===== src/rtl/fir_ctrl_pkg.sv =====
`default_nettype none
// ----------------------------------------------------------------------------
// fir_ctrl_pkg: shared sequencer state encoding, FIR default sizes, width rules.
// Rev 1.0
// ----------------------------------------------------------------------------
package fir_ctrl_pkg;

  localparam int FIR_X_N_SIZE    = 8;
  localparam int FIR_TAP_SIZE    = 2;
  localparam int FIR_NBR_OF_TAPS = 3;

  typedef enum logic [2:0] {
    ST_IDLE       = 3'd0,
    ST_STREAM     = 3'd1,
    ST_PRE_GUARD  = 3'd2,
    ST_LOAD       = 3'd3,
    ST_POST_GUARD = 3'd4
  } seq_state_e;

  // Number of copies of the coefficient sign bit needed to fill x_n.
  function automatic int sext_pad_bits(input int xn_w, input int tap_w);
    return (xn_w > tap_w) ? (xn_w - tap_w) : 0;
  endfunction

  function automatic int idx_width(input int n);
    return (n > 1) ? $clog2(n) : 1;
  endfunction

endpackage
`default_nettype wire


===== src/rtl/fir_coef_sequencer_if.sv =====
`default_nettype none
// ----------------------------------------------------------------------------
// fir_coef_sequencer_if: sample stream, coefficient port and FIR-side strobes.
// Rev 1.0
// ----------------------------------------------------------------------------
interface fir_coef_sequencer_if
  import fir_ctrl_pkg::*;
#(
  parameter int X_N_SIZE = FIR_X_N_SIZE,
  parameter int TAP_SIZE = FIR_TAP_SIZE
);
  logic signed [X_N_SIZE-1:0] s_sample;
  logic                       s_sample_valid;
  logic                       s_sample_ready;
  logic signed [TAP_SIZE-1:0] cfg_coef;
  logic                       cfg_valid;
  logic                       cfg_last;
  logic                       cfg_ready;
  logic        [X_N_SIZE-1:0] fir_x_n;
  logic                       fir_tvalid;
  logic                       fir_set_coeffs;
  logic                       busy;
  logic                       err_cfg;

  modport master (
    output s_sample, s_sample_valid, cfg_coef, cfg_valid, cfg_last,
    input  s_sample_ready, cfg_ready, fir_x_n, fir_tvalid, fir_set_coeffs, busy, err_cfg
  );

  modport slave (
    input  s_sample, s_sample_valid, cfg_coef, cfg_valid, cfg_last,
    output s_sample_ready, cfg_ready, fir_x_n, fir_tvalid, fir_set_coeffs, busy, err_cfg
  );
endinterface
`default_nettype wire


===== src/rtl/fir_coef_stage.sv =====
`default_nettype none
// ----------------------------------------------------------------------------
// fir_coef_stage: collects one coefficient set, checks framing, flags pending.
// Optional FIR_COEF_SEQ_STATS_EN adds a saturating framing-error counter. Rev 1.0
// ----------------------------------------------------------------------------
module fir_coef_stage
  import fir_ctrl_pkg::*;
#(
  parameter int TAP_SIZE    = FIR_TAP_SIZE,
  parameter int NBR_OF_TAPS = FIR_NBR_OF_TAPS,
  parameter int IDX_W       = 2
) (
  input  logic                clk,
  input  logic                reset,
  input  logic [TAP_SIZE-1:0] cfg_coef_i,
  input  logic                cfg_valid_i,
  input  logic                cfg_last_i,
  input  logic                load_done_i,
  input  logic [IDX_W-1:0]    rd_idx_i,
  output logic [TAP_SIZE-1:0] rd_data_o,
  output logic                cfg_ready_o,
  output logic                pending_o,
  output logic                pending_next_o,
  output logic                err_cfg_o
`ifdef FIR_COEF_SEQ_STATS_EN
  ,
  output logic [7:0]          drop_count_o
`endif
);

  logic [TAP_SIZE-1:0] stage_q [NBR_OF_TAPS];
  logic [TAP_SIZE-1:0] stage_d [NBR_OF_TAPS];
  logic [IDX_W-1:0]    beat_q, beat_d;
  logic                pending_q, pending_d;
  logic                err_q, err_d;
  logic                w_accept;
  logic                w_at_end;
  logic                w_frame_err;

  assign w_accept    = cfg_valid_i && !pending_q;
  assign w_at_end    = (beat_q == IDX_W'(NBR_OF_TAPS - 1));
  // cfg_last must coincide exactly with the final beat position.
  assign w_frame_err = w_accept && (cfg_last_i != w_at_end);

  always_comb begin
    stage_d   = stage_q;
    beat_d    = beat_q;
    pending_d = pending_q;
    err_d     = err_q;
    if (load_done_i) begin
      pending_d = 1'b0;
    end
    if (w_frame_err) begin
      err_d  = 1'b1;
      beat_d = '0;
    end else if (w_accept) begin
      stage_d[beat_q] = cfg_coef_i;
      if (w_at_end) begin
        beat_d    = '0;
        pending_d = 1'b1;
      end else begin
        beat_d = beat_q + 1'b1;
      end
    end
  end

  always_ff @(posedge clk) begin
    if (reset) begin
      stage_q   <= '{default: '0};
      beat_q    <= '0;
      pending_q <= 1'b0;
      err_q     <= 1'b0;
    end else begin
      stage_q   <= stage_d;
      beat_q    <= beat_d;
      pending_q <= pending_d;
      err_q     <= err_d;
    end
  end

  assign rd_data_o      = stage_q[rd_idx_i];
  assign cfg_ready_o    = !pending_q;
  assign pending_o      = pending_q;
  assign pending_next_o = pending_d;
  assign err_cfg_o      = err_q;

`ifdef FIR_COEF_SEQ_STATS_EN
  logic [7:0] drop_count_q, drop_count_d;

  always_comb begin
    drop_count_d = drop_count_q;
    if (w_frame_err && (drop_count_q != 8'hFF)) begin
      drop_count_d = drop_count_q + 8'd1;
    end
  end

  always_ff @(posedge clk) begin
    if (reset) begin
      drop_count_q <= 8'd0;
    end else begin
      drop_count_q <= drop_count_d;
    end
  end

  assign drop_count_o = drop_count_q;
`endif

endmodule
`default_nettype wire


===== src/rtl/fir_coef_sequencer.sv =====
`default_nettype none
// ----------------------------------------------------------------------------
// fir_coef_sequencer: shares FIR x_n/tvalid/set_coeffs between samples and loads.
// Optional FIR_COEF_SEQ_STATS_EN adds load_count/drop_count outputs. Rev 1.0
// ----------------------------------------------------------------------------
module fir_coef_sequencer
  import fir_ctrl_pkg::*;
#(
  parameter int X_N_SIZE     = FIR_X_N_SIZE,
  parameter int TAP_SIZE     = FIR_TAP_SIZE,
  parameter int NBR_OF_TAPS  = FIR_NBR_OF_TAPS,
  parameter int GUARD_CYCLES = 2
) (
  input  logic                clk,
  input  logic                reset,
  fir_coef_sequencer_if.slave bus
`ifdef FIR_COEF_SEQ_STATS_EN
  ,
  output logic [7:0]          load_count,
  output logic [7:0]          drop_count
`endif
);

  localparam int IDX_W   = idx_width(NBR_OF_TAPS);
  localparam int CNT_MAX = (GUARD_CYCLES > NBR_OF_TAPS) ? GUARD_CYCLES : NBR_OF_TAPS;
  localparam int CNT_W   = idx_width(CNT_MAX);
  localparam int PAD_W   = sext_pad_bits(X_N_SIZE, TAP_SIZE);

  seq_state_e          state_q, state_d;
  logic [CNT_W-1:0]    cnt_q, cnt_d;
  logic [X_N_SIZE-1:0] fir_x_n_q, fir_x_n_d;
  logic                fir_tvalid_q, fir_tvalid_d;
  logic                fir_set_q, fir_set_d;
  logic                s_ready_q, s_ready_d;
  logic                w_sample_acc;
  logic                w_load_done;
  logic                w_pending;
  logic                w_pending_next;
  logic [IDX_W-1:0]    w_rd_idx;
  logic [TAP_SIZE-1:0] w_rd_data;
  logic [X_N_SIZE-1:0] w_coef_sext;

  fir_coef_stage #(
    .TAP_SIZE    (TAP_SIZE),
    .NBR_OF_TAPS (NBR_OF_TAPS),
    .IDX_W       (IDX_W)
  ) u_stage (
    .clk            (clk),
    .reset          (reset),
    .cfg_coef_i     (bus.cfg_coef),
    .cfg_valid_i    (bus.cfg_valid),
    .cfg_last_i     (bus.cfg_last),
    .load_done_i    (w_load_done),
    .rd_idx_i       (w_rd_idx),
    .rd_data_o      (w_rd_data),
    .cfg_ready_o    (bus.cfg_ready),
    .pending_o      (w_pending),
    .pending_next_o (w_pending_next),
    .err_cfg_o      (bus.err_cfg)
`ifdef FIR_COEF_SEQ_STATS_EN
    ,
    .drop_count_o   (drop_count)
`endif
  );

  assign w_sample_acc = bus.s_sample_valid && s_ready_q;

  always_comb begin
    state_d     = state_q;
    cnt_d       = cnt_q;
    w_load_done = 1'b0;
    unique case (state_q)
      ST_IDLE, ST_STREAM: begin
        cnt_d = '0;
        if (w_pending) begin
          state_d = ST_PRE_GUARD;
        end else if (w_sample_acc) begin
          state_d = ST_STREAM;
        end else begin
          state_d = ST_IDLE;
        end
      end
      ST_PRE_GUARD: begin
        if (cnt_q == CNT_W'(GUARD_CYCLES - 1)) begin
          state_d = ST_LOAD;
          cnt_d   = '0;
        end else begin
          cnt_d = cnt_q + 1'b1;
        end
      end
      ST_LOAD: begin
        if (cnt_q == CNT_W'(NBR_OF_TAPS - 1)) begin
          state_d     = ST_POST_GUARD;
          cnt_d       = '0;
          w_load_done = 1'b1;
        end else begin
          cnt_d = cnt_q + 1'b1;
        end
      end
      ST_POST_GUARD: begin
        if (cnt_q == CNT_W'(GUARD_CYCLES - 1)) begin
          state_d = ST_IDLE;
          cnt_d   = '0;
        end else begin
          cnt_d = cnt_q + 1'b1;
        end
      end
      default: begin
        state_d = ST_IDLE;
        cnt_d   = '0;
      end
    endcase
  end

  // Highest stage entry goes out first so stage[0] ends up in tap 0.
  assign w_rd_idx = (state_d == ST_LOAD) ? IDX_W'(NBR_OF_TAPS - 1 - int'(cnt_d)) : '0;

  generate
    if (PAD_W > 0) begin : g_sext
      assign w_coef_sext = {{PAD_W{w_rd_data[TAP_SIZE-1]}}, w_rd_data};
    end else begin : g_trunc
      assign w_coef_sext = w_rd_data[X_N_SIZE-1:0];
    end
  endgenerate

  always_comb begin
    fir_tvalid_d = w_sample_acc;
    fir_set_d    = (state_d == ST_LOAD);
    fir_x_n_d    = '0;
    if (w_sample_acc) begin
      fir_x_n_d = bus.s_sample;
    end else if (fir_set_d) begin
      fir_x_n_d = w_coef_sext;
    end
    s_ready_d = ((state_d == ST_IDLE) || (state_d == ST_STREAM)) && !w_pending_next;
  end

  always_ff @(posedge clk) begin
    if (reset) begin
      state_q      <= ST_IDLE;
      cnt_q        <= '0;
      fir_x_n_q    <= '0;
      fir_tvalid_q <= 1'b0;
      fir_set_q    <= 1'b0;
      s_ready_q    <= 1'b0;
    end else begin
      state_q      <= state_d;
      cnt_q        <= cnt_d;
      fir_x_n_q    <= fir_x_n_d;
      fir_tvalid_q <= fir_tvalid_d;
      fir_set_q    <= fir_set_d;
      s_ready_q    <= s_ready_d;
    end
  end

  assign bus.fir_x_n        = fir_x_n_q;
  assign bus.fir_tvalid     = fir_tvalid_q;
  assign bus.fir_set_coeffs = fir_set_q;
  assign bus.s_sample_ready = s_ready_q;
  assign bus.busy           = (state_q == ST_PRE_GUARD) || (state_q == ST_LOAD) ||
                              (state_q == ST_POST_GUARD);

`ifdef FIR_COEF_SEQ_STATS_EN
  logic [7:0] load_count_q, load_count_d;

  assign load_count_d = w_load_done ? (load_count_q + 8'd1) : load_count_q;

  always_ff @(posedge clk) begin
    if (reset) begin
      load_count_q <= 8'd0;
    end else begin
      load_count_q <= load_count_d;
    end
  end

  assign load_count = load_count_q;
`endif

endmodule
`default_nettype wire


===== src/flat_wrapper.sv =====
// flat-port wrapper written by rule: the top's interface ports become plain ports
module fir_coef_sequencer_flat import fir_ctrl_pkg::*;
#(
  parameter int X_N_SIZE     = FIR_X_N_SIZE,
  parameter int TAP_SIZE     = FIR_TAP_SIZE,
  parameter int NBR_OF_TAPS  = FIR_NBR_OF_TAPS,
  parameter int GUARD_CYCLES = 2
)
  (clk, reset, bus_s_sample, bus_s_sample_valid, bus_cfg_coef, bus_cfg_valid, bus_cfg_last, bus_s_sample_ready, bus_cfg_ready, bus_fir_x_n, bus_fir_tvalid, bus_fir_set_coeffs, bus_busy, bus_err_cfg);
  fir_coef_sequencer_if #(.X_N_SIZE(X_N_SIZE), .TAP_SIZE(TAP_SIZE)) bus_i ();
  input  logic clk;
  input  logic reset;
  input wire logic [$bits(bus_i.s_sample)-1:0] bus_s_sample;
  input wire logic [$bits(bus_i.s_sample_valid)-1:0] bus_s_sample_valid;
  input wire logic [$bits(bus_i.cfg_coef)-1:0] bus_cfg_coef;
  input wire logic [$bits(bus_i.cfg_valid)-1:0] bus_cfg_valid;
  input wire logic [$bits(bus_i.cfg_last)-1:0] bus_cfg_last;
  output wire logic [$bits(bus_i.s_sample_ready)-1:0] bus_s_sample_ready;
  output wire logic [$bits(bus_i.cfg_ready)-1:0] bus_cfg_ready;
  output wire logic [$bits(bus_i.fir_x_n)-1:0] bus_fir_x_n;
  output wire logic [$bits(bus_i.fir_tvalid)-1:0] bus_fir_tvalid;
  output wire logic [$bits(bus_i.fir_set_coeffs)-1:0] bus_fir_set_coeffs;
  output wire logic [$bits(bus_i.busy)-1:0] bus_busy;
  output wire logic [$bits(bus_i.err_cfg)-1:0] bus_err_cfg;
  assign bus_i.s_sample = bus_s_sample;
  assign bus_i.s_sample_valid = bus_s_sample_valid;
  assign bus_i.cfg_coef = bus_cfg_coef;
  assign bus_i.cfg_valid = bus_cfg_valid;
  assign bus_i.cfg_last = bus_cfg_last;
  assign bus_s_sample_ready = bus_i.s_sample_ready;
  assign bus_cfg_ready = bus_i.cfg_ready;
  assign bus_fir_x_n = bus_i.fir_x_n;
  assign bus_fir_tvalid = bus_i.fir_tvalid;
  assign bus_fir_set_coeffs = bus_i.fir_set_coeffs;
  assign bus_busy = bus_i.busy;
  assign bus_err_cfg = bus_i.err_cfg;
  fir_coef_sequencer #(.X_N_SIZE(X_N_SIZE), .TAP_SIZE(TAP_SIZE), .NBR_OF_TAPS(NBR_OF_TAPS), .GUARD_CYCLES(GUARD_CYCLES)) u_core (.clk(clk), .reset(reset), .bus(bus_i));
endmodule

===== config.mk =====
export PLATFORM = ihp-sg13g2
export DESIGN_NAME = fir_coef_sequencer_flat
export DESIGN_NICKNAME = d
export VERILOG_FILES = /design/src/rtl/fir_ctrl_pkg.sv /design/src/rtl/fir_coef_sequencer_if.sv /design/src/rtl/fir_coef_stage.sv /design/src/rtl/fir_coef_sequencer.sv /design/src/flat_wrapper.sv
export SDC_FILE = /design/constraint.sdc
export NUM_CORES = 1
export LEC_CHECK = 0
export ABC_AREA = 1
export ABC_CLOCK_PERIOD_IN_PS = 1200
export BUFFER_PORTS_ARGS = -buffer_cell sg13g2_buf_1
export CELL_PAD_IN_SITES_DETAIL_PLACEMENT = 0
export CELL_PAD_IN_SITES_GLOBAL_PLACEMENT = 1
export CORE_UTILIZATION = 39
export CTS_BUF_LIST = sg13g2_buf_4 sg13g2_buf_8
export CTS_CLUSTER_DIAMETER = 50
export CTS_CLUSTER_SIZE = 5
export DETAILED_ROUTE_END_ITERATION = 12
export HOLD_SLACK_MARGIN = 0.06
export PLACE_DENSITY_LB_ADDON = 0.1
export SLEW_MARGIN = 20
export SYNTH_ARGS = -nofsm -noshare
export SYNTH_HDL_FRONTEND = slang
export SYNTH_SLANG_ARGS = --single-unit

===== constraint.sdc =====
create_clock -name clk -period 1.2 [get_ports clk]
set_clock_uncertainty 0.1 [all_clocks]
set_input_delay 0.12 -clock clk [delete_from_list [all_inputs] [get_ports clk]]
set_output_delay 0.12 -clock clk [all_outputs]
set_load 0.01 [all_outputs]

==> run metrics <==
routed length on Metal4=61 µm; post-route insts no fill=246; largest cells by area after synthesis=dfrbpq_1, nand2_1, nor2_1; worst hold path class=in2reg; Synth top cells by count=nand2_1, dfrbpq_1, nor2_1; Syn Area/Cell=15.15 µm²; Synthesis Warnings=1; GRT overflow=0; number of max-cap violations=0; Clk pwr share=20.4%; RSZ-0062 raised after global routing=true; worst path required time=approximately 1200 ps; net switching power=0.0002446 W; largest net degree at the start of global routing=9; LEAKAGE=154.4 nW; Syn Inst Count=149; Area Growth Syn to Fin=41.80%; DP HPWL=slightly above 3 mm; pwr/cell area=517.7 nW/µm²; first-pass GRT wire length=about 6.7 mm; Final Hold Fails=0; CP Class=reg2reg; setup TNS=0 ps; vias per cell=approximately 4.6; CP Data Arrival Time=about 1200 ps; max-fanout violation count=0; logic gate share of total power=6.5%; Worst Hold Path Cells=5; IO Pins=29; Primary FF master, synth=dfrbpq_1; Least-Margin Pin Slew=189.2 ps; # port buffers=28; H-Tree Depth=2; Mapped Area=2257 µm²; clock root cell=buf_4; initial antenna violation count=0; WHS=89.71 ps; core area=approximately 5400 µm²; top cell type's share of synthesized area=between 50 and 60%; placed cell count=214; die area=12,340 µm²; post-synthesis mux area share=0%; row count=19; XOR/XNOR Fraction of Synth Area=0%; vias in the first global route=1,170; GRT Resource Usage Total=4.961%; post-synthesis sequential area ratio=56.43%; Starting DRT DRC Count=52; layout cell share with drive strength beyond 1=about 18%; Pint=0.001412 W; Final Max Slew Viols=0; crit path time final=1185 ps; RR Startpoint=u_core.state_q[0]$_SDFF_PP0_; startpoint types=flop; r2r setup slk=20 ps; Post-Route WL=4.305 mm; CTS max path bufs=2; post-synthesis cell type count=18; DRT Pass-1 Iters=4; VDD IR max=7118 µV; clk sink count=26; remaining antenna violation count=0; Simple-Gate Fraction of Synth Area=32.32%; Vias=1,138; run status=complete, no violations; Synth Register Bits=26; most frequent cell after synthesis=nand2_1; Flop pwr share=around three quarters; max layer used=Metal4; reg2reg path depth=11; n_taps=0; diode count=0; Worst-path clk slew=50 ps; Hold Crit Start=bus_cfg_valid; CTS tree=built; Rel. slew slack=92.45%; WL Metal2=between 2 and 2.5 mm; compound-cell area share of the yosys netlist=4.260%; # nets final=around 260; Routed WL per cell=17.50 µm; cts bufs inserted=5; r2r endpoint=u_core.bus.fir_x_n[3]$_SDFF_PP0_; die width=111.1 µm; Die Y=roughly 110 µm; GP Congestion=0.4680; crit path max fanout=7; Metal3 Wirelength=1.801 mm; cell accounting for the most synthesized area=dfrbpq_1; Initial Utilization=41.70%; largest family of logic cells by synthesized area=simple AND/OR/NAND/NOR gates; Hold Crit Endpoint=u_core.u_stage.beat_q[0]$_SDFFE_PP0P_; Worst setup EP type=flop; Sw Ratio=between 10% and 20%; Clk Latency, worst-skew pair=190 ps; FMAX=844.2 MHz; Remaining DRCs=0; setup violators final=0; final worst path period share=98.72%
[metrics by stage]
stage	utilization, %	setup WS [ps]	total power (W)	area (µm²)
CTS	55.25	2.178	0.001664	2990
detailed placement	50.12	-83.48	0.001304	2713
finish	59.14	15.38	0.001657	3201
global route	59.14	-82.46	0.001725	3201
floorplan	-	46.97	0.001274	2439
global placement	50.12	-28.01	0.001303	2713
[power by group through the flow]
| stage | clock [W] | sequential (W) | combinational [W] |
|---|---|---|---|
| 2_1_floorplan | 0 | 0.00123 | 0.0000475 |
| 3_3_place_gp | 0 | 0.00122 | 0.0000778 |
| 3_5_place_dp | 0 | 0.00123 | 0.0000785 |
| 4_1_cts | 0.000355 | 0.00121 | 0.000100 |
| 5_1_grt | 0.000392 | 0.00121 | 0.000122 |
| 6_report | 0.000339 | 0.00121 | 0.000108 |
[routing by layer]
metal,vias up,track usage [%]
Metal3,10,7.890
Metal4,0,0
Metal5,-,0
Metal1,657,-
Metal2,471,12.53
[flip-flops by register name, indices dropped and copies added (netlist names)]
| name | count |
|---|---|
| u_core.u_stage.beat_q | 2 |
| u_core.cnt_q | 2 |
| u_core.bus.fir_x_n | 8 |
| u_core.state_q | 3 |
| u_core.bus.fir_set_coeffs | 1 |
| u_core.bus.s_sample_ready | 1 |
| u_core.bus.fir_tvalid | 1 |
| u_core.u_stage.err_cfg_o | 1 |
| u_core.u_stage.stage_q | 6 |
| u_core.u_stage.pending_o | 1 |
[kinds of logic after synthesis]
group                  after synthesis
and+or+nand+nor                     90
DFF                                 26
buffers and inverters               22
AOI/OAI and AO/OA                   10
other                                1
[timing repair]
action                                 in CTS  in global routing
gates resized for setup                     0                 30
setup endpoints to repair                   7                 12
pin swaps                                   1                  7
hold buffers                               11                  0
endpoints found under the hold margin      15                  0
setup buffers                               1                 15
[placed cells by master, fill, tap and decap left out, drive strengths merged]
cell / synthesis / routed
a21oi: 8 / 8
buf: 2 / 61
dfrbpq: 26 / 26
dlygate4sd3: 0 / 11
inv: 20 / 22
nand2: 36 / 36
nand2b: 1 / 1
nand3: 7 / 7
nor2: 26 / 26
nor2b: 2 / 2
nor3: 17 / 17
o21ai: 2 / 2
or2: 1 / 1
tiehi: 1 / 26
[critical path, stage by stage, from the launching register on]
cell	delay [ps]
dfrbpq_2	200
inv_2	30
nand3_1	160
nand2_2	80
nand2_2	60
nand2_2	50
nand2_2	60
nand2_2	40
nand2_1	40
nand3_1	50
buf_4	130
nand2_2	50
[layout make-up]
cell class / instances / area, µm²
clock inverters: 2 / 10.89
tie cells: 26 / 188.7
flip-flops and latches: 26 / 1279
repair buffers: 67 / 604.2
inverters: 20 / 123.4
clock buffers: 5 / 72.58
fillers: 295 / 2212
multi-input cells: 100 / 921.7
[worst max path at each step]
| stage | cells past startpoint | endpoint | from | slack, ps |
|---|---|---|---|---|
| after floorplan | 9 | u_core.bus.fir_x_n[1]$_SDFF_PP0_ | u_core.state_q[2]$_SDFF_PP0_ | 50 |
| after global placement | 10 | u_core.bus.fir_x_n[6]$_SDFF_PP0_ | u_core.state_q[2]$_SDFF_PP0_ | -30 |
| after detailed placement | 8 | u_core.bus.fir_x_n[3]$_SDFF_PP0_ | u_core.state_q[1]$_SDFF_PP0_ | -80 |
| after CTS | 9 | u_core.bus.fir_x_n[2]$_SDFF_PP0_ | u_core.state_q[1]$_SDFF_PP0_ | 2 |
| after global routing | 11 | u_core.bus.fir_x_n[3]$_SDFF_PP0_ | u_core.state_q[0]$_SDFF_PP0_ | -80 |
| final | 11 | u_core.bus.fir_x_n[3]$_SDFF_PP0_ | u_core.state_q[0]$_SDFF_PP0_ | 20 |
Note: power is estimated with default switching activity, not from simulation.
